### src/rtl/riscv_lsu.sv
`default_nettype none
// ----------------------------------------------------------------------------
// riscv_lsu : load/store unit, core access to byte-lane data-memory handshake
// Revision  : 1.0
// ----------------------------------------------------------------------------
module riscv_lsu #(
   parameter int ADDR_W = 32,
   parameter int DATA_W = 32
) (
   input  logic              clk_i,
   input  logic              rst_i,
   input  logic              core_req_i,
   input  logic              core_we_i,
   input  logic [2:0]        core_size_i,
   input  logic [ADDR_W-1:0] core_addr_i,
   input  logic [31:0]       core_wd_i,
   output logic [31:0]       core_rd_o,
   output logic              core_stall_o,
   output logic              misalign_o,
   output logic              mem_req_o,
   output logic              mem_we_o,
   output logic [3:0]        mem_be_o,
   output logic [ADDR_W-1:0] mem_addr_o,
   output logic [31:0]       mem_wd_o,
   input  logic [31:0]       mem_rd_i,
   input  logic              mem_ready_i
);

   typedef enum logic [0:0] {
      IDLE = 1'b0,
      WAIT = 1'b1
   } state_t;

   state_t      state;
   logic        legal;
   logic        aligned;
   logic        go;
   logic [7:0]  rd_byte;
   logic [15:0] rd_half;

   always_comb begin
      legal = 1'b0;
      case (core_size_i)
         3'd0, 3'd1, 3'd2: legal = 1'b1;
         3'd4, 3'd5:       legal = ~core_we_i;
         default:          legal = 1'b0;
      endcase
   end

   always_comb begin
      aligned = 1'b1;
      case (core_size_i)
         3'd1, 3'd5: aligned = ~core_addr_i[0];
         3'd2:       aligned = (core_addr_i[1:0] == 2'b00);
         default:    aligned = 1'b1;
      endcase
   end

   assign go = core_req_i & legal & aligned;

   // A request that goes bad while waiting is treated like an abort.
   always_ff @(posedge clk_i or posedge rst_i) begin
      if (rst_i) begin
         state <= IDLE;
      end else begin
         case (state)
            IDLE:    if (go) state <= WAIT;
            WAIT:    if (mem_ready_i || !go) state <= IDLE;
            default: state <= IDLE;
         endcase
      end
   end

   assign misalign_o   = core_req_i & ~(legal & aligned);
   assign mem_req_o    = go;
   assign mem_we_o     = go & core_we_i;
   assign mem_addr_o   = core_addr_i;
   assign core_stall_o = go & ((state == IDLE) | ~mem_ready_i);

   always_comb begin
      mem_be_o = 4'b0000;
      mem_wd_o = 32'h0;
      if (go) begin
         case (core_size_i[1:0])
            2'd0: begin
               mem_be_o = 4'b0001 << core_addr_i[1:0];
               mem_wd_o = {4{core_wd_i[7:0]}};
            end
            2'd1: begin
               mem_be_o = 4'b0011 << {core_addr_i[1], 1'b0};
               mem_wd_o = {2{core_wd_i[15:0]}};
            end
            default: begin
               mem_be_o = 4'b1111;
               mem_wd_o = core_wd_i;
            end
         endcase
      end
   end

   assign rd_byte = mem_rd_i[{core_addr_i[1:0], 3'b000} +: 8];
   assign rd_half = core_addr_i[1] ? mem_rd_i[31:16] : mem_rd_i[15:0];

   always_comb begin
      core_rd_o = 32'h0;
      if (go && !core_we_i) begin
         case (core_size_i)
            3'd0:    core_rd_o = {{24{rd_byte[7]}}, rd_byte};
            3'd4:    core_rd_o = {24'h0, rd_byte};
            3'd1:    core_rd_o = {{16{rd_half[15]}}, rd_half};
            3'd5:    core_rd_o = {16'h0, rd_half};
            default: core_rd_o = mem_rd_i;
         endcase
      end
   end

endmodule
`default_nettype wire

### config.mk
export PLATFORM = ihp-sg13g2
export DESIGN_NAME = riscv_lsu
export DESIGN_NICKNAME = d
export VERILOG_FILES = /design/src/rtl/riscv_lsu.sv
export SDC_FILE = /design/constraint.sdc
export NUM_CORES = 1
export LEC_CHECK = 0
export BUFFER_PORTS_ARGS = -buffer_cell sg13g2_buf_4
export CAP_MARGIN = 20
export CORE_ASPECT_RATIO = 0.7
export CORE_MARGIN = 22
export CORE_UTILIZATION = 36
export DETAILED_ROUTE_END_ITERATION = 16
export PLACE_DENSITY_LB_ADDON = 0.12
export SLEW_MARGIN = 20
export SYNTH_ARGS = -nofsm -noshare
export SYNTH_HDL_FRONTEND = slang
export SYNTH_SLANG_ARGS = --single-unit
### constraint.sdc
create_clock -name clk_i -period 1.55 [get_ports clk_i]
set_input_delay 0.155 -clock clk_i [delete_from_list [all_inputs] [get_ports clk_i]]
set_output_delay 0.155 -clock clk_i [all_outputs]
set_load 0.05 [all_outputs]
# Yosys cells after proc, flatten, opt, wreduce, memory -nomap -nowiden
# Cells that the tools add are included.
# op_classes
n_mux,12
n_shift,3
reduce_logical,10
bitwise_logic,12
eq_ne,5
# ops
operator,count
$pmux W32 S4,1
$mux W32,2
$pmux W32 S2,1
$shiftx A32 B6 Y8,1
$mux W16,1
$pmux W4 S2,1
$and A1 B1 Y1,6
$eq A3 B3 Y1 const B,2
$pmux W1 S2,3
$not A1 Y1,5
$logic_not A2 Y1,2
$mux W4,1
$reduce_or A2 Y1,2
$shl A1 B2 Y4 const A,1
$shl A2 B2 Y4 const A,1
$eq A3 B1 Y1 const B,1
$eq A3 B2 Y1 const B,1
$logic_not A3 Y1,1
$reduce_or A3 Y1,1
$eq A2 B1 Y1 const B,1
$logic_not A1 Y1,2
$mux W1,2
$logic_and A1 B1 Y1,1
$logic_or A1 B1 Y1,1
$or A1 B1 Y1,1
# totals
input_bits,104
regBits,1

# Longest topological paths before layout
# Gate-level depths: netlist of run 1.
# logic_depth
ltp_word,9
ltp_mapped,8

# Worst setup path after synthesis of run 1
# No wires, ideal clock.
# synth_timing
path_kind,input to output
startpoint,input core_size_i[0]
endpoint,output core_rd_o[7]
path_stages,6
n_path_buf,3
required_ns,1.395
arrival_ns,1.344
setup_slack_ns,0.051
path_cell_list,buf_4 > buf_1 > buf_1 > nand3_1 > o21ai_1 > nor4_1
# synth_via
elab_chain_len,7
elab_cells_between_ends,15
cone_classes,4 x eq/ne; 4 x mux; 2 x bitwise; 5 x reduce/logical
# synth_rtl
item,line_no,rtl
start: declaration,14,"input logic [2:0] core_size_i,"
$eq A3 B1 Y1 (tied with other cells),"43, 52, 107",
$reduce_or A3 Y1 / $reduce_or A2 Y1 (equally long branches),43,case (core_size_i)
$pmux W1 S2,43,
$and A1 B1 Y1 (2 in a row),59,assign go = core_req_i & legal & aligned;
$logic_and A1 B1 Y1,106,if (go && !core_we_i) begin
$mux W32 (*),106,
end: declaration,17,"output logic [31:0] core_rd_o,"
# Every way passes the cells marked *; elsewhere a longest branch is shown, timed or not.

# Final worst setup path of run 1
# layout_timing
startpoint,input core_addr_i[0]
endpoint,output core_rd_o[30]
# layout_via
elab_chain_len,5
elab_cells_between_ends,8
cone_classes,1 x shift; 3 x mux; 2 x bitwise; 2 x reduce/logical
# layout_rtl
item,line_no,rtl
start: declaration,15,"input logic [ADDR_W-1:0] core_addr_i,"
"parallel branches: the longest is 4 deep, another holds $shiftx A32 B6 Y8",n/a,
$mux W32 (*),106,
# Mark *: on every way between the ends.

==> flow_summary_export.csv, run 1 <==
group,metric,value,unit
outcome,status,"completed",
final_layout,final_core_util,0.652,
power,p_seq,0.0372,mW
sta,fin_crit,1440,ps
detailed_routing,viasPerCell,5.38,
final_layout,nets,497,
floorplanning,start_util,0.377,
place,dp_hpwl,9.86,mm
sta,skew,0,ps
sta,relSlewSlack,0.884,
power,comb-power,0.492,mW
place,io_buffers,147,
floorplanning,ios,208,
sta,finalSetupTns,0,ps
logic_synthesis,synth_cell_types,22,
power,p_per_area,118,nW/um^2
power,p_int,0.264,mW
logic_synthesis,synth_area_per_cell,9.58,um^2
sta,finalHoldViolCount,0,
floorplanning,core_area,6890,um^2
detailed_routing,vias,2105,
logic_synthesis,synth_seq_cells,1,
clock_tree,ctsResizeCount,0,
sta,setup_violations,0,
power,p_switching,0.265,mW
grt,busiest_layer,"Metal2",
detailed_routing,ant_nets,0,
sta,max_freq,696,MHz
place,placed_cells,391,
power,switching_share,0.500,
sta,drv_fanout,0,
power,power_leakage,188,nW
sta,rsz0062_at_grt,"false",
final_layout,largest_reg_flops,1,
clock_tree,clkSlewWorstSetupHoldPaths,0,ps
detailed_routing,drt-initial-drc-count,59,
grt,grt_max_degree,9,
detailed_routing,avgRoutedWirePerCell,28.0,um
worst_setup_path,cp_max_fo,7,
floorplanning,taps,0,
grt,grt_usage,0.0844,
power,power.group.top,"combinational logic",
final_layout,n_antenna_cell,0,
flow_run,cap_violations,0,
worst_setup_path,critPathLaunchType,"input pin",
final_layout,layout-drive-gt1-share,0.386,
power,pwr-share-comb,0.929,
clock_tree,clock_latency,0,ps
power,pwr-share-seq,0.070,
clock_tree,post-cts-setup-buffer-count,0,
grt,grt_pass1_vias,2210,
grt,grt_pass1_wl,15.9,mm
hold_path,hp-class,"register to register",
worst_setup_path,arrival,1280,ps
final_layout,area_growth,73.1,%
logic_synthesis,synth_ff_type,"dfrbpq_1",
worst_setup_path,end_kind,"output port",
grt,metal3_usage,0.135,
clock_tree,hold_buffers,0,
worst_setup_path,worstSetupPathType,"input pin to output port",
floorplanning,die_area,16700,um^2
detailed_routing,wl,10.9,mm
logic_synthesis,synth_cells,271,
power,ir_drop,0.926,mV
sta,maxSlewViolCount,0,
logic_synthesis,syn_area,2600,um^2
sta,post-route-period-util,0.927,
floorplanning,die_h,115,um
detailed_routing,dr.pass1.iters,4,
floorplanning,dieWidth,146,um
floorplanning,num_rows,18,
sta,tightest_slew,290,ps
grt,grt-ovfl-total,0,
logic_synthesis,yosysWarnings,1,
logic_synthesis,yosysSeqAreaShare,0.0189,
worst_setup_path,required,1390,ps
final_layout,layout.cells.non_filler,391,
final_layout,biggestRegsByFlops,"state (1)",
detailed_routing,drc_errors,0,
place,gp_congestion,0.564,
grt,antenna_found_initial,0,
final_layout,largest-register,"state",
logic_synthesis,synth_fp_nets,375,
final_layout,num-fill-cells,412,
grt,use_metal2,0.214,
grt,metal4_usage,0.00118,
path summary, 6_finish.rpt:
path / from / end / slack [ps] / cells after the start
min in group asynchronous: rst_i / state$_DFF_PP0_ / 350 / 2
worst max-delay path: core_addr_i[0] / core_rd_o[30] / 110 / 7
worst min register to register: state$_DFF_PP0_ / state$_DFF_PP0_ / 270 / 1
worst max register to register: state$_DFF_PP0_ / state$_DFF_PP0_ / 1170 / 1
max in group asynchronous: rst_i / state$_DFF_PP0_ / 1180 / 2
worst min-delay path: state$_DFF_PP0_ / state$_DFF_PP0_ / 270 / 1
kinds of logic after synthesis:
group,count (synthesis),synth area share
and+or+nand+nor,99,0.318
AOI/OAI and AO/OA,96,0.391
buffers and inverters,65,0.195
muxes,10,0.0776
DFF,1,0.0189
per-layer routing:
layer	share of wire	routed length, um
Metal2	0.55	5970
Metal3	0.44	4830
Metal4	0.012	134
Metal5	0.00037	4
layout by cell type (no fill, tap or decap):
master / count
a21oi_1: 45
mux4_1: 1
nor2b_1: 10
dfrbpq_1: 1
nand2_1: 41
buf_1: 28
buf_4: 148
nor2_1: 14
inv_1: 8
o21ai_1: 4
nor4_1: 1
or2_1: 2
mux2_1: 9
buf_2: 1
a22oi_1: 15
a21o_1: 32
nand2b_1: 3
nor3_1: 1
and2_1: 22
nand3_1: 3
nor4_2: 2
critical path, cell delays in order:
cell and delay, ps:
buf_4 70, nor2_1 140, mux4_1 270, nor4_2 240, buf_2 190, a21o_1 90, buf_4 130
power groups by stage:
stage | Clock [mW] | Sequential, mW | Combinational, mW
after floorplan | 0 | 0.0372 | 0.344
after global routing | 0 | 0.0373 | 0.527
after detailed placement | 0 | 0.0372 | 0.494
after CTS | 0 | 0.0372 | 0.496
after global placement | 0 | 0.0373 | 0.489
Yosys cell counts (all sizes together) (4+ instances only):
master / number / area, um^2
mux2: 9 / 163
a22oi: 15 / 163
inv: 8 / 43.5
o21ai: 4 / 36.3
a21o: 32 / 406
nor2b: 10 / 90.7
a21oi: 45 / 408
buf: 57 / 463
and2: 22 / 200
nand2: 41 / 298
nor2: 14 / 102
layout make-up:
type                       count  area [um^2]  area share
inverter                       8         43.5     0.00969
multi-input combinational    205         2040       0.454
sequential                     1         49.0      0.0109
timing repair buffer         177         2360       0.525
stage by stage:
stage               setup slack [ps]  hold slack (ps)  power (mW)  instance area (um^2)
floorplan                       51.2              286       0.381                  2600
global placement                 157              275       0.527                  4490
detailed placement               121              275       0.531                  4490
CTS                              121              275       0.533                  4490
global route                    30.9              288       0.564                  4490
finish                           113              271       0.529                  4490
Power figures use the tool's default switching activity.
==> run 2: changes to the inputs <==
--- a/config.mk
+++ b/config.mk
@@ -11,6 +11,7 @@
 export CORE_MARGIN = 22
 export CORE_UTILIZATION = 36
 export DETAILED_ROUTE_END_ITERATION = 16
+export GPL_TIMING_DRIVEN = 0
 export PLACE_DENSITY_LB_ADDON = 0.12
 export SLEW_MARGIN = 20
 export SYNTH_ARGS = -nofsm -noshare
==> run 2 against run 1 <==
Final cell count rose by 20%. Total power rose by 29%. Hold slack improved by 4.0 ps. Cell area rose by 20%. Combinational power rose by 31%. First-iteration DRC count rose by 64%. Clock skew did not move. Core utilization rose by 13 points. Die area did not move. Highest routed layer is now Metal4. Register-to-register slack barely moved. Flip-flop and latch count did not move. Sequential power barely moved.
==> flow_summary_export.csv, run 2 (synthesized netlist as in run 1, its figures left out) <==
group,metric,value,unit
outcome,status,"completed",
worst_setup_path,end_kind,"output port",
worst_setup_path,crit_chain,"buf_4 -> buf_4 -> nor4_2 -> o21ai_1 -> buf_4 -> buf_4 -> nor4_2 -> buf_8 -> buf_4 -> a21o_1 -> buf_4",
final_layout,biggestRegsByFlops,"state (1)",
grt,grt_pass1_wl,19.0,mm
sta,tightest_slew,249,ps
worst_setup_path,reg2reg_depth,1,
sta,maxSlewViolCount,0,
clock_tree,clock_latency,0,ps
detailed_routing,wl_metal2,6.87,mm
worst_setup_path,slowest_stage,"nor4_2",
power,power_leakage,151,nW
power,pwr-share-seq,0.055,
floorplanning,start_util,0.377,
sta,finalSetupTns,0,ps
clock_tree,clkSlewWorstSetupHoldPaths,0,ps
final_layout,stdcell_area,5380,um^2
hold_path,hp-class,"register to register",
grt,grt_usage,0.103,
detailed_routing,metal3_length,6.30,mm
place,dp_hpwl,12.0,mm
sta,fin_crit,1480,ps
worst_setup_path,critPathLaunchType,"input pin",
detailed_routing,wl,13.3,mm
power,switching_share,0.522,
detailed_routing,route.metal4.wl,154,um
detailed_routing,drt-initial-drc-count,97,
final_layout,layout_commonest_cell,"buf_4",
sta,post-route-period-util,0.957,
worst_setup_path,r2r_start,"state$_DFF_PP0_",
flow_run,cap_violations,0,
power,power.group.top,"combinational logic",
worst_setup_path,required,1390,ps
detailed_routing,dr.pass1.iters,4,
floorplanning,core_area,6890,um^2
detailed_routing,viasPerCell,4.98,
detailed_routing,avgRoutedWirePerCell,28.5,um
floorplanning,num_rows,18,
grt,grt_pass1_vias,2463,
place,io_buffers,173,
final_layout,n_antenna_cell,0,
worst_setup_path,reg2reg_to,"state$_DFF_PP0_",
hold_path,hp-start,"state$_DFF_PP0_",
power,p_per_area,127,nW/um^2
sta,max_freq,674,MHz
sta,finalHoldViolCount,0,
detailed_routing,top_layer,"Metal4",
sta,rsz0062_at_grt,"false",
sta,drv_fanout,0,
worst_setup_path,crit_buf_inv,7,
sta,relSlewSlack,0.901,
worst_setup_path,r2r_slack,1170,ps
detailed_routing,vias,2331,
detailed_routing,drc_errors,0,
place,place_area,5260,um^2
worst_setup_path,arrival,1330,ps
worst_setup_path,worstSetupPathType,"input pin to output port",
worst_setup_path,cp_max_fo,8,
clock_tree,hold_buffers,0,
power,p_int,0.326,mW
floorplanning,ios,208,
power,p_seq,0.0373,mW
floorplanning,dieWidth,146,um
power,p_switching,0.356,mW
detailed_routing,ant_nets,0,
worst_setup_path,crit_family,"buffers and inverters",
hold_path,whs_path_depth,1,
final_layout,layout-drive-gt1-share,0.412,
power,comb-power,0.645,mW
floorplanning,die_area,16700,um^2
sta,skew,0,ps
final_layout,mostFrequentLayoutCells,"177 x buf_4, 64 x buf_1, 45 x a21oi_1",
power,pwr-share-comb,0.945,
worst_setup_path,cpPeakStageDelay,180,ps
grt,antenna_found_initial,0,
floorplanning,taps,0,
final_layout,nets,574,
place,gp_congestion,0.626,
grt,grt-ovfl-total,0,
worst_setup_path,crit_path_frequent_cell,"buf_4",
power,ir_drop,2.08,mV
floorplanning,die_h,115,um
grt,grt_max_degree,9,
final_layout,largest-register,"state",
sta,setup_violations,0,
final_layout,largest_reg_flops,1,
final_layout,area_growth,107,%
hold_path,hold_end,"state$_DFF_PP0_",
## run 2: cell count changes in the layout (fill, tap and decap cells not counted)
| cell | previous run | this run |
|---|---|---|
| buf_1 | 28 | 64 |
| buf_2 | 1 | 7 |
| buf_4 | 148 | 177 |
| buf_8 | 0 | 6 |
| nor2_1 | 14 | 13 |
| nor2_2 | 0 | 1 |
## run 2: stage by stage
| step | setup slack (ps) | utilization | power, mW | hold WS (ps) | cells |
|---|---|---|---|---|---|
| 2_1_floorplan | 51.2 | - | 0.381 | 286 | 271 |
| 3_3_place_gp | 106 | 0.741 | 0.651 | 275 | 444 |
| 3_5_place_dp | -331 | 0.763 | 0.672 | 274 | 465 |
| 4_1_cts | 9.33 | 0.769 | 0.676 | 274 | 468 |
| 5_1_grt | 6.62 | 0.780 | 0.718 | 300 | 468 |
| 6_report | 66.5 | 0.780 | 0.682 | 275 | 468 |
## run 2: area by class of cell
class | count | area [um^2]
timing repair buffer | 197 | 2780
multi-input combinational | 205 | 2040
fill | 348 | 1520
buffer | 57 | 463
sequential | 1 | 49.0
inverter | 8 | 43.5
## run 2: power groups by stage
stage	clock, mW	sequential [mW]	combinational (mW)
after global routing	0	0.0374	0.681
after CTS	0	0.0373	0.639
after detailed placement	0	0.0373	0.635
after global placement	0	0.0373	0.613
after floorplan	0	0.0372	0.344
## run 2: what timing repair did
item / CTS / global route
endpoints found under the setup margin: 48 / 42
pin swaps: 3 / 2
resized for setup: 7 / 14
setup buffers: 3 / 0
## run 2: metal layers
layer	vias up	track usage
Metal2	995	0.251
Metal4	0	0
Metal5	-	0
Metal1	1290	-
Metal3	46	0.174
## run 2: worst max path at each step
stage                   startpoint            end  slack [ps]  depth (start not counted)
floorplan           core_size_i[0]   core_rd_o[7]          50                          6
global placement    core_addr_i[0]  core_rd_o[23]         110                          7
detailed placement  core_addr_i[0]  core_rd_o[23]        -330                         11
CTS                 core_addr_i[0]   mem_wd_o[22]           9                         11
global route        core_addr_i[0]  core_rd_o[16]           7                         11
finish              core_addr_i[0]  core_rd_o[16]          70                         11
